<file path="src/rtl/mips_multicycle_controller_if.sv">
// ============================================================================
// Module   : mips_multicycle_controller_if
// Brief    : Control/status bundle between the multicycle controller and its datapath
// Revision : 1.0
// ============================================================================
`default_nettype none

interface mips_multicycle_controller_if #(
  parameter int CNT_W = 16
);
  logic [5:0]       Op;
  logic [5:0]       Funct;
  logic             Zero;
  logic             IorD;
  logic             MemWrite;
  logic             IRWrite;
  logic             RegDst;
  logic             MemtoReg;
  logic             RegWrite;
  logic             ALUSrcA;
  logic [1:0]       ALUSrcB;
  logic [2:0]       ALUControl;
  logic [1:0]       PCSrc;
  logic             PCEn;
  logic [3:0]       State;
  logic             InstrDone;
  logic             IllegalOp;
  logic [CNT_W-1:0] InstrCount;

  modport master (
    input  Op, Funct, Zero,
    output IorD, MemWrite, IRWrite, RegDst, MemtoReg, RegWrite, ALUSrcA,
           ALUSrcB, ALUControl, PCSrc, PCEn, State, InstrDone, IllegalOp,
           InstrCount
  );

  modport slave (
    output Op, Funct, Zero,
    input  IorD, MemWrite, IRWrite, RegDst, MemtoReg, RegWrite, ALUSrcA,
           ALUSrcB, ALUControl, PCSrc, PCEn, State, InstrDone, IllegalOp,
           InstrCount
  );
endinterface

`default_nettype wire

</file>
<file path="src/rtl/mips_multicycle_controller.sv">
// ============================================================================
// Module   : mips_multicycle_controller
// Brief    : Moore control FSM for a multicycle MIPS core with retire counter
// Revision : 1.0
// ============================================================================
`default_nettype none

module mips_multicycle_controller #(
  parameter int CNT_W = 16
) (
  input  wire logic                      clk,
  input  wire logic                      reset,
  mips_multicycle_controller_if.master   bus
);

  typedef enum logic [3:0] {
    S_FETCH  = 4'd0,
    S_DECODE = 4'd1,
    S_MEMADR = 4'd2,
    S_MEMRD  = 4'd3,
    S_MEMWB  = 4'd4,
    S_MEMWR  = 4'd5,
    S_RTEXE  = 4'd6,
    S_ALUWB  = 4'd7,
    S_BRANCH = 4'd8,
    S_IEXE   = 4'd9,
    S_IWB    = 4'd10,
    S_JUMP   = 4'd11
  } state_t;

  localparam logic [5:0] c_op_rtype = 6'b000000;
  localparam logic [5:0] c_op_lw    = 6'b100011;
  localparam logic [5:0] c_op_sw    = 6'b101011;
  localparam logic [5:0] c_op_beq   = 6'b000100;
  localparam logic [5:0] c_op_addi  = 6'b001000;
  localparam logic [5:0] c_op_slti  = 6'b001010;
  localparam logic [5:0] c_op_j     = 6'b000010;

  state_t           r_state;
  state_t           w_next;
  logic [CNT_W-1:0] r_count;

  logic       w_iord, w_memwrite, w_irwrite, w_regdst, w_memtoreg, w_regwrite;
  logic       w_alusrca, w_pcwrite, w_branch, w_done, w_illegal;
  logic [1:0] w_alusrcb, w_pcsrc;
  logic [2:0] w_aluctl;

  always_ff @(posedge clk or posedge reset) begin
    if (reset) begin
      r_state <= S_FETCH;
    end else begin
      r_state <= w_next;
    end
  end

  always_comb begin
    w_next     = S_FETCH;
    w_iord     = 1'b0;
    w_memwrite = 1'b0;
    w_irwrite  = 1'b0;
    w_regdst   = 1'b0;
    w_memtoreg = 1'b0;
    w_regwrite = 1'b0;
    w_alusrca  = 1'b0;
    w_alusrcb  = 2'b00;
    w_aluctl   = 3'b000;
    w_pcsrc    = 2'b00;
    w_pcwrite  = 1'b0;
    w_branch   = 1'b0;
    w_done     = 1'b0;
    w_illegal  = 1'b0;
    case (r_state)
      S_FETCH: begin
        w_irwrite = 1'b1;
        w_pcwrite = 1'b1;
        w_alusrcb = 2'b01;
        w_aluctl  = 3'b010;
        w_next    = S_DECODE;
      end
      S_DECODE: begin
        w_alusrcb = 2'b11;
        w_aluctl  = 3'b010;
        case (bus.Op)
          c_op_lw, c_op_sw:     w_next = S_MEMADR;
          c_op_rtype:           w_next = S_RTEXE;
          c_op_beq:             w_next = S_BRANCH;
          c_op_addi, c_op_slti: w_next = S_IEXE;
          c_op_j:               w_next = S_JUMP;
          default:              w_illegal = 1'b1;
        endcase
      end
      S_MEMADR: begin
        w_alusrca = 1'b1;
        w_alusrcb = 2'b10;
        w_aluctl  = 3'b010;
        w_next    = (bus.Op == c_op_sw) ? S_MEMWR : S_MEMRD;
      end
      S_MEMRD: begin
        w_iord = 1'b1;
        w_next = S_MEMWB;
      end
      S_MEMWB: begin
        w_memtoreg = 1'b1;
        w_regwrite = 1'b1;
        w_done     = 1'b1;
      end
      S_MEMWR: begin
        w_iord     = 1'b1;
        w_memwrite = 1'b1;
        w_done     = 1'b1;
      end
      S_RTEXE: begin
        w_alusrca = 1'b1;
        w_next    = S_ALUWB;
        case (bus.Funct)
          6'b100000: w_aluctl = 3'b010;
          6'b100010: w_aluctl = 3'b110;
          6'b100100: w_aluctl = 3'b000;
          6'b100101: w_aluctl = 3'b001;
          6'b101010: w_aluctl = 3'b111;
          default: begin
            // Unknown funct abandons the instruction without writeback or retire
            w_aluctl  = 3'b010;
            w_illegal = 1'b1;
            w_next    = S_FETCH;
          end
        endcase
      end
      S_ALUWB: begin
        w_regdst   = 1'b1;
        w_regwrite = 1'b1;
        w_done     = 1'b1;
      end
      S_BRANCH: begin
        w_alusrca = 1'b1;
        w_aluctl  = 3'b110;
        w_pcsrc   = 2'b01;
        w_branch  = 1'b1;
        w_done    = 1'b1;
      end
      S_IEXE: begin
        w_alusrca = 1'b1;
        w_alusrcb = 2'b10;
        w_aluctl  = (bus.Op == c_op_slti) ? 3'b111 : 3'b010;
        w_next    = S_IWB;
      end
      S_IWB: begin
        w_regwrite = 1'b1;
        w_done     = 1'b1;
      end
      S_JUMP: begin
        w_pcsrc   = 2'b10;
        w_pcwrite = 1'b1;
        w_done    = 1'b1;
      end
      default: w_illegal = 1'b1;
    endcase
  end

  always_ff @(posedge clk or posedge reset) begin
    if (reset) begin
      r_count <= '0;
    end else if (w_done) begin
      r_count <= r_count + 1'b1;
    end
  end

  // Side-effecting strobes are held low for the whole reset window
  assign bus.IRWrite    = w_irwrite  & ~reset;
  assign bus.PCEn       = (w_pcwrite | (w_branch & bus.Zero)) & ~reset;
  assign bus.MemWrite   = w_memwrite & ~reset;
  assign bus.RegWrite   = w_regwrite & ~reset;
  assign bus.InstrDone  = w_done     & ~reset;
  assign bus.IllegalOp  = w_illegal  & ~reset;
  assign bus.IorD       = w_iord;
  assign bus.RegDst     = w_regdst;
  assign bus.MemtoReg   = w_memtoreg;
  assign bus.ALUSrcA    = w_alusrca;
  assign bus.ALUSrcB    = w_alusrcb;
  assign bus.ALUControl = w_aluctl;
  assign bus.PCSrc      = w_pcsrc;
  assign bus.State      = r_state;
  assign bus.InstrCount = r_count;

endmodule

`default_nettype wire
</file>
<file path="src/flat_wrapper.sv">
// flat-port wrapper written by rule: the top's interface ports become plain ports
module mips_multicycle_controller_flat 
#(
  parameter int CNT_W = 16
)
  (clk, reset, bus_Op, bus_Funct, bus_Zero, bus_IorD, bus_MemWrite, bus_IRWrite, bus_RegDst, bus_MemtoReg, bus_RegWrite, bus_ALUSrcA, bus_ALUSrcB, bus_ALUControl, bus_PCSrc, bus_PCEn, bus_State, bus_InstrDone, bus_IllegalOp, bus_InstrCount);
  mips_multicycle_controller_if #(.CNT_W(CNT_W)) bus_i ();
  input  wire logic clk;
  input  wire logic reset;
  input wire logic [$bits(bus_i.Op)-1:0] bus_Op;
  input wire logic [$bits(bus_i.Funct)-1:0] bus_Funct;
  input wire logic [$bits(bus_i.Zero)-1:0] bus_Zero;
  output wire logic [$bits(bus_i.IorD)-1:0] bus_IorD;
  output wire logic [$bits(bus_i.MemWrite)-1:0] bus_MemWrite;
  output wire logic [$bits(bus_i.IRWrite)-1:0] bus_IRWrite;
  output wire logic [$bits(bus_i.RegDst)-1:0] bus_RegDst;
  output wire logic [$bits(bus_i.MemtoReg)-1:0] bus_MemtoReg;
  output wire logic [$bits(bus_i.RegWrite)-1:0] bus_RegWrite;
  output wire logic [$bits(bus_i.ALUSrcA)-1:0] bus_ALUSrcA;
  output wire logic [$bits(bus_i.ALUSrcB)-1:0] bus_ALUSrcB;
  output wire logic [$bits(bus_i.ALUControl)-1:0] bus_ALUControl;
  output wire logic [$bits(bus_i.PCSrc)-1:0] bus_PCSrc;
  output wire logic [$bits(bus_i.PCEn)-1:0] bus_PCEn;
  output wire logic [$bits(bus_i.State)-1:0] bus_State;
  output wire logic [$bits(bus_i.InstrDone)-1:0] bus_InstrDone;
  output wire logic [$bits(bus_i.IllegalOp)-1:0] bus_IllegalOp;
  output wire logic [$bits(bus_i.InstrCount)-1:0] bus_InstrCount;
  assign bus_i.Op = bus_Op;
  assign bus_i.Funct = bus_Funct;
  assign bus_i.Zero = bus_Zero;
  assign bus_IorD = bus_i.IorD;
  assign bus_MemWrite = bus_i.MemWrite;
  assign bus_IRWrite = bus_i.IRWrite;
  assign bus_RegDst = bus_i.RegDst;
  assign bus_MemtoReg = bus_i.MemtoReg;
  assign bus_RegWrite = bus_i.RegWrite;
  assign bus_ALUSrcA = bus_i.ALUSrcA;
  assign bus_ALUSrcB = bus_i.ALUSrcB;
  assign bus_ALUControl = bus_i.ALUControl;
  assign bus_PCSrc = bus_i.PCSrc;
  assign bus_PCEn = bus_i.PCEn;
  assign bus_State = bus_i.State;
  assign bus_InstrDone = bus_i.InstrDone;
  assign bus_IllegalOp = bus_i.IllegalOp;
  assign bus_InstrCount = bus_i.InstrCount;
  mips_multicycle_controller #(.CNT_W(CNT_W)) u_core (.clk(clk), .reset(reset), .bus(bus_i));
endmodule
</file>
<file path="config.mk">
export PLATFORM = asap7
export DESIGN_NAME = mips_multicycle_controller_flat
export DESIGN_NICKNAME = d
export VERILOG_FILES = /design/src/rtl/mips_multicycle_controller_if.sv /design/src/rtl/mips_multicycle_controller.sv /design/src/flat_wrapper.sv
export SDC_FILE = /design/constraint.sdc
export NUM_CORES = 1
export LEC_CHECK = 0
export BUFFER_PORTS_ARGS = -buffer_cell BUFx2_ASAP7_75t_R
export CORE_MARGIN = 0.5
export CORE_UTILIZATION = 40
export CORNER = WC
export CTS_BUF_LIST = BUFx4_ASAP7_75t_R
export CTS_CLUSTER_DIAMETER = 10
export CTS_CLUSTER_SIZE = 14
export DETAILED_ROUTE_END_ITERATION = 16
export PLACE_DENSITY = 0.66
export SLEW_MARGIN = 20
export SYNTH_ARGS = -nofsm -noshare
export SYNTH_HDL_FRONTEND = slang
export SYNTH_SLANG_ARGS = --single-unit
</file>
<file path="constraint.sdc">
# times in ps, capacitances in fF
create_clock -name clk -period 506 [get_ports clk]
set_input_delay 101.2 -clock clk [delete_from_list [all_inputs] [get_ports clk]]
set_output_delay 101.2 -clock clk [all_outputs]
set_load 5 [all_outputs]
</file>
==> results of run 1 <==
## state kept, by name (all words and copies together) (netlist names)
register               cells
u_core.bus.InstrCount     16
u_core.bus.State           4
## cell families after synthesis
family / count (synthesis) / share of synthesized area
compound gates: 22 / 0.1040
other cells: 1 / 0.002012
buf+inv: 35 / 0.1013
flops: 20 / 0.3488
xor+xnor: 17 / 0.1308
simple gates: 73 / 0.3132
## layout by cell type, fill, tap and decap left out, types with 3 or more instances in the layout
cell and count:
XNOR2x1 8, OA211x2 5, OR3x1 6, DFFASRHQNx1 20, BUFx4 3, XNOR2x2 8, AND5x1 6, BUFx6f 4
INVx1 23, OA21x2 3, AND2x2 11, TIEHIx1 20, AO21x1 10, BUFx2 53, BUFx3 7, OR4x1 4
AND3x1 16, AND4x1 6, NOR2x1 15
## worst max-delay path by stage
stage                                              from                 to  slack [ps]  cells after the start
final                     u_core.bus.State[3]$_DFF_PP0_  bus_ALUControl[0]          -5                      6
after global routing      u_core.bus.State[3]$_DFF_PP0_  bus_ALUControl[0]         -18                      6
after CTS                 u_core.bus.State[3]$_DFF_PP0_  bus_ALUControl[0]          -3                      6
after detailed placement                      bus_Op[3]      bus_IllegalOp          35                      7
after global placement                        bus_Op[3]      bus_IllegalOp          38                      7
after floorplan           u_core.bus.State[3]$_DFF_PP0_  bus_ALUControl[0]          56                      5
## power breakdown
group          switching, W  leakage (nW)  internal [W]
Clock             0.0000101          4.95    0.00000840
Sequential       0.00000609          39.0     0.0000335
Combinational     0.0000675           345     0.0000565
Total             0.0000836           389     0.0000984
## metal layers
metal,GRT usage,vias up,part of all wire
M7,0,-,0
M6,0,0,0
M5,0.02602,0,0.034
M4,0.01639,22,0.079
M3,0.1522,95,0.48
M2,0.1802,922,0.41
M1,-,698,-
## worst reg2reg max path: stages (launching register included)
cell	delay [ps]
DFFASRHQNx1	104
BUFx6f	45
BUFx12f	33
OA211x2	57
OA211x2	77
AND5x1	52
XNOR2x2	42
## area by class of cell
cell class	count	area [µm²]	share of cell area
clock buffer	3	0.3062	0.01041
inverter	28	1.429	0.04859
multi-input combinational	112	12.32	0.4189
sequential	20	7.582	0.2578
tap	54	1.575	0.05354
tie	20	0.8748	0.02975
timing repair buffer	65	5.322	0.1810
## stage by stage
step,cell area (µm²),total power (W),setup TNS [ps],util
after CTS,29.28,0.0001817,-9.779,0.5509
after detailed placement,27.67,0.0001514,0,0.5207
after global placement,27.67,0.0001519,0,0.5207
final,29.41,0.0001824,-15.70,0.5534
after floorplan,22.57,0.0001288,0,-
after global routing,29.41,0.0001888,-55.22,0.5534
## timing repair
action	in CTS	in global routing
setup buffers	6	1
endpoints found under the hold margin	0	0
pin swaps	6	2
gates cloned	1	0
gates resized for setup	15	2
endpoints found under the setup margin	6	6
==> metrics.txt, run 1 <==
WL M3 roughly 200 µm; area leader, netlist DFFASRHQNx1; core area approximately 53 µm²; Synth area leaders DFFASRHQNx1 (35%), AND3x1 (6.8%), NOR2x1 (6.4%); CTS tree done; CP max stage delay 105 ps; DRC 0; number of routed nets with antenna violations 0; setup ws final -5.348 ps; final critical-path share of the clock period 1.011; Worst VDD drop 0.001432 V; Clock Tree Buf Depth 2; Post-synth ARST share 1.000; M4 Wirelength roughly 33 µm; most common cell in the netlist INVx1; Synth Warn # 1; outcome finished with violations; Hold Path Sink u_core.bus.InstrCount[15]$_DFFE_PP0P_; Site Rows 27; Commonest cells post-synth INVx1 (23), DFFASRHQNx1 (20), AND3x1 (17); Max-Slew Margin vs Limit 0.5889; share of the synthesized area in the top cell type 0.3488; CTS Sinks 20; drt first pass iters 4; number of max-cap violations 0; routed len/inst 1.377 µm; hold path cells 1; f_max 1956 MHz; hold bufs inserted after CTS 0; Die Area 70.09 µm²; Syn Inst Count 168; post-DP HPWL ~320 µm; final std cells w/o fill 302; Final nets 265; Static Leak 389.2 nW; PwrDens between 6000 and 7000 nW/µm²; RSZ-0062 raised after global routing true; Avg Inst Size Synth 0.1294 µm²; HP Start u_core.bus.InstrCount[15]$_DFFE_PP0P_; Die H 8.372 µm; GP Congestion 0.5228; Final Slew Violations 0; main flop type after synthesis DFFASRHQNx1; flops & latches, synth 20; min Tclk post-route 511.3 ps; crit path kind reg2out; Clock Skew 3.682 ps; Critical-path top delay cell DFFASRHQNx1; Top-Level Pins 52; GRT Total Usage 0.07693; Worst Tran Pin Value between 100 and 150 ps; Horiz. Die Dim 8.372 µm; fillcell total 325; CTS buffer count 3; share of cells above drive strength 1 0.4315; ANT cells 0; drt total wl 416 µm; DP Worst Slack 34.59 ps; critical-path cell list BUFx3 > AND2x4 > AND3x1 > AND5x1 > AO21x1 > BUFx3; Worst setup SP type flip-flop; Netlist cell types 31; Initial Util 0.4091; grt ovf 0; Crit. End Element output pin; later-pin clock latency in the skew report 73 ps; 1st-iter DRT viols 34; Worst R2R Setup Slack around 68 ps; Final Hold Fails 0; Reg clk slew, reported paths 31 ps; Critical Path RT 405 ps; post-synthesis instance area 21.74 µm²; reg2reg start u_core.bus.State[1]$_DFF_PP0_; first-pass GRT wire length roughly 700 µm; R2R cell count 6; delay-heaviest family, CP simple AND/OR/NAND/NOR gates; RR Endpoint u_core.bus.InstrCount[12]$_DFFE_PP0P_; # port buffers 51; largest net degree at the start of global routing 21; Via density between 5 and 6; Buf+Inv Stages, Crit Path 2; worst hold path class reg2reg; violated checks negative setup slack; Critical Path Most Common Cell BUFx3; Final setup viols 4; Layout area overhead 35.28%; H-tree Lvls 1; Root Driver BUFx4; Worst EP arrival 410 ps; Placed Cells 291; vias in the first global route between 1.5k and 2k; sequential area share after synthesis 0.3488; CP Max Fanout 3; WL M2 169 µm; via count of the routed design ~1.7k; WHS 85.71 ps
Power figures use the tool's default switching activity.
==> run 2: changes to the inputs <==
Settings changed: CORE_ASPECT_RATIO set to 1.25.
==> run 2 against run 1 <==
Effect of this change:
- the run still ends with negative setup slack unresolved
- setup slack got worse by 12 ps
- clock skew increased by 0.46 ps
- combinational power is essentially flat
- power is 0.94% higher
- critical endpoint unchanged
- largest power group unchanged
==> metrics.txt, run 2 (same netlist as run 1, synthesis figures left out) <==
setup_tns -56.56 ps (-40.86 ps); final critical-path share of the clock period 1.035 (+0.02403); WL M3 226 µm (+14%); ANT cells 0 (unchanged); leading cell type in the layout, fill and taps excluded BUFx2; R2R cell count 6 (unchanged); violated checks negative setup slack; vias in the first global route 1671 (+4.6%); Top-Level Pins 52 (unchanged); CP Max Fanout 5 (+2); Horiz. Die Dim 7.593 µm (-9.3%); Overall Power 0.0001842 W (+0.94%); largest net degree at the start of global routing 17 (-19%); number of max-cap violations 0 (unchanged); Worst EP arrival 422 ps (+12 ps); RR Endpoint u_core.bus.InstrCount[13]$_DFFE_PP0P_; Root Driver BUFx4; Clock Tree Buf Depth 2 (unchanged); PwrDens 6204 nW/µm² (about the same); Die H 9.241 µm (+10%); hold bufs inserted after CTS 0 (unchanged); Final Slew Violations 0 (unchanged); RSZ-0062 raised after global routing true; core area 52.93 µm² (-0.41%); Final nets 270 (+1.9%); Static Leak 395.0 nW (+1.5%); Critical Path RT 405 ps (about the same); Max-Slew Margin vs Limit 0.5985 (+0.009591); via count of the routed design 1752 (+0.86%); share of cells above drive strength 1 0.4409 (+0.009493); Via density 5.580 (-3.0%); CTS tree done; drt first pass iters 2 (-2); commonest cells after routing, fill and taps aside BUFx2 (55), INVx1 (23), DFFASRHQNx1 (20), TIEHIx1 (20), AND3x1 (16); WL M2 157 µm (-7.1%); # port buffers 51 (unchanged); Layout area overhead 36.55%; first-pass GRT wire length 717 µm (+2.3%); CTS buffer count 3 (unchanged); 1st-iter DRT viols 34 (unchanged); Worst Tran Pin Value 128.5 ps (-3.069 ps); Final setup viols 4 (unchanged); max reg flops 16 (unchanged); Worst setup SP type flip-flop; Worst R2R Setup Slack 72 ps (+3 ps); GP Congestion 0.5228 (unchanged); H-tree Lvls 1 (unchanged); grt ovf 0 (unchanged); DP Worst Slack 36.27 ps (+1.677 ps); min Tclk post-route 523.5 ps (+12.16 ps); f_max 1910 MHz (-2.3%); CTS Sinks 20 (unchanged); DRC 0 (unchanged); number of routed nets with antenna violations 0 (unchanged); Worst VDD drop 0.001601 V (+12%); GRT Total Usage 0.07878 (+0.001853); Clock Skew 4.140 ps (+0.4580 ps); worst hold path class in2async; Reg clk slew, reported paths 34 ps (+3 ps); reg2reg start u_core.bus.State[0]$_DFF_PP0_; outcome finished with violations; Site Rows 30 (+11%); setup ws final -17.51 ps (-12.16 ps); crit path to bus_ALUControl[0]; Initial Util 0.4108 (+0.001693); Die Area 70.17 µm² (+0.11%); WHS 49.44 ps (-36.27 ps); routed len/inst 1.366 µm (-0.82%); crit path from u_core.bus.State[1]$_DFF_PP0_; crit path kind reg2out; Crit. End Element output pin; post-DP HPWL 341.5 µm (+6.0%); Final Hold Fails 0 (unchanged); M4 Wirelength 33 µm (unchanged); drt total wl 429 µm (+3.1%); later-pin clock latency in the skew report 74 ps (+2 ps)
## run 2: changes by cell type in the layout (fill, tap and decap cells not counted), sizes merged
cell | before | now
BUF | 68 | 73
INV | 28 | 29
## run 2: how the worst min path moves through the flow
| stage | start | to | slack (ps) |
|---|---|---|---|
| detailed placement | u_core.bus.InstrCount[15]$_DFFE_PP0P_ | u_core.bus.InstrCount[15]$_DFFE_PP0P_ | 86 |
| CTS | reset | u_core.bus.State[3]$_DFF_PP0_ | 51 |
| finish | reset | u_core.bus.State[3]$_DFF_PP0_ | 49 |
| global placement | u_core.bus.InstrCount[15]$_DFFE_PP0P_ | u_core.bus.InstrCount[15]$_DFFE_PP0P_ | 86 |
| floorplan | u_core.bus.InstrCount[15]$_DFFE_PP0P_ | u_core.bus.InstrCount[15]$_DFFE_PP0P_ | 83 |
| global route | reset | u_core.bus.State[3]$_DFF_PP0_ | 53 |
## run 2: power breakdown
part	leakage [nW]	switching, W	internal (W)	total [W]
Combinational	350	0.0000661	0.0000571	0.000124
Sequential	39.0	0.00000711	0.0000335	0.0000406
Clock	5.66	0.0000112	0.00000880	0.0000200
Total	395	0.0000844	0.0000993	0.000184
## run 2: per-stage QoR
stage / cell area [µm²] / util / instances
after floorplan: 22.57 / - / 187
after global placement: 27.85 / 0.5262 / 298
after detailed placement: 27.85 / 0.5262 / 298
after CTS: 29.45 / 0.5565 / 313
after global routing: 29.68 / 0.5609 / 314
final: 29.68 / 0.5609 / 314
## run 2: worst max-delay path: stages, from the launching register on
cell and delay [ps]:
DFFASRHQNx1 117, BUFx6f 48, INVx8 13, AND3x1 38, AND5x1 60, AO21x1 34
BUFx3 35
## run 2: layout make-up
cell class | count | area, µm²
clock buffer | 3 | 0.3062
fill | 304 | 23.24
timing repair buffer | 70 | 5.642
clock inverter | 1 | 0.05832
sequential | 20 | 7.582
tie | 20 | 0.8748
inverter | 28 | 1.429
multi-input combinational | 112 | 12.04
tap | 60 | 1.750
## run 2: what timing repair did
item                                    in CTS  in global routing
pin swaps                                    4                  3
gates resized for setup                     14                  6
setup buffers                               11                  1
endpoints found under the setup margin       8                  9
## run 2: layer usage
metal  global-route usage  vias up  share of wire
M1                      -      709              -
M3                 0.1696      100           0.53
M4                0.01905       18          0.077
M2                 0.1634      925           0.37
M7                      0        -              0
M6                      0        0              0
M5                0.03053        0          0.030
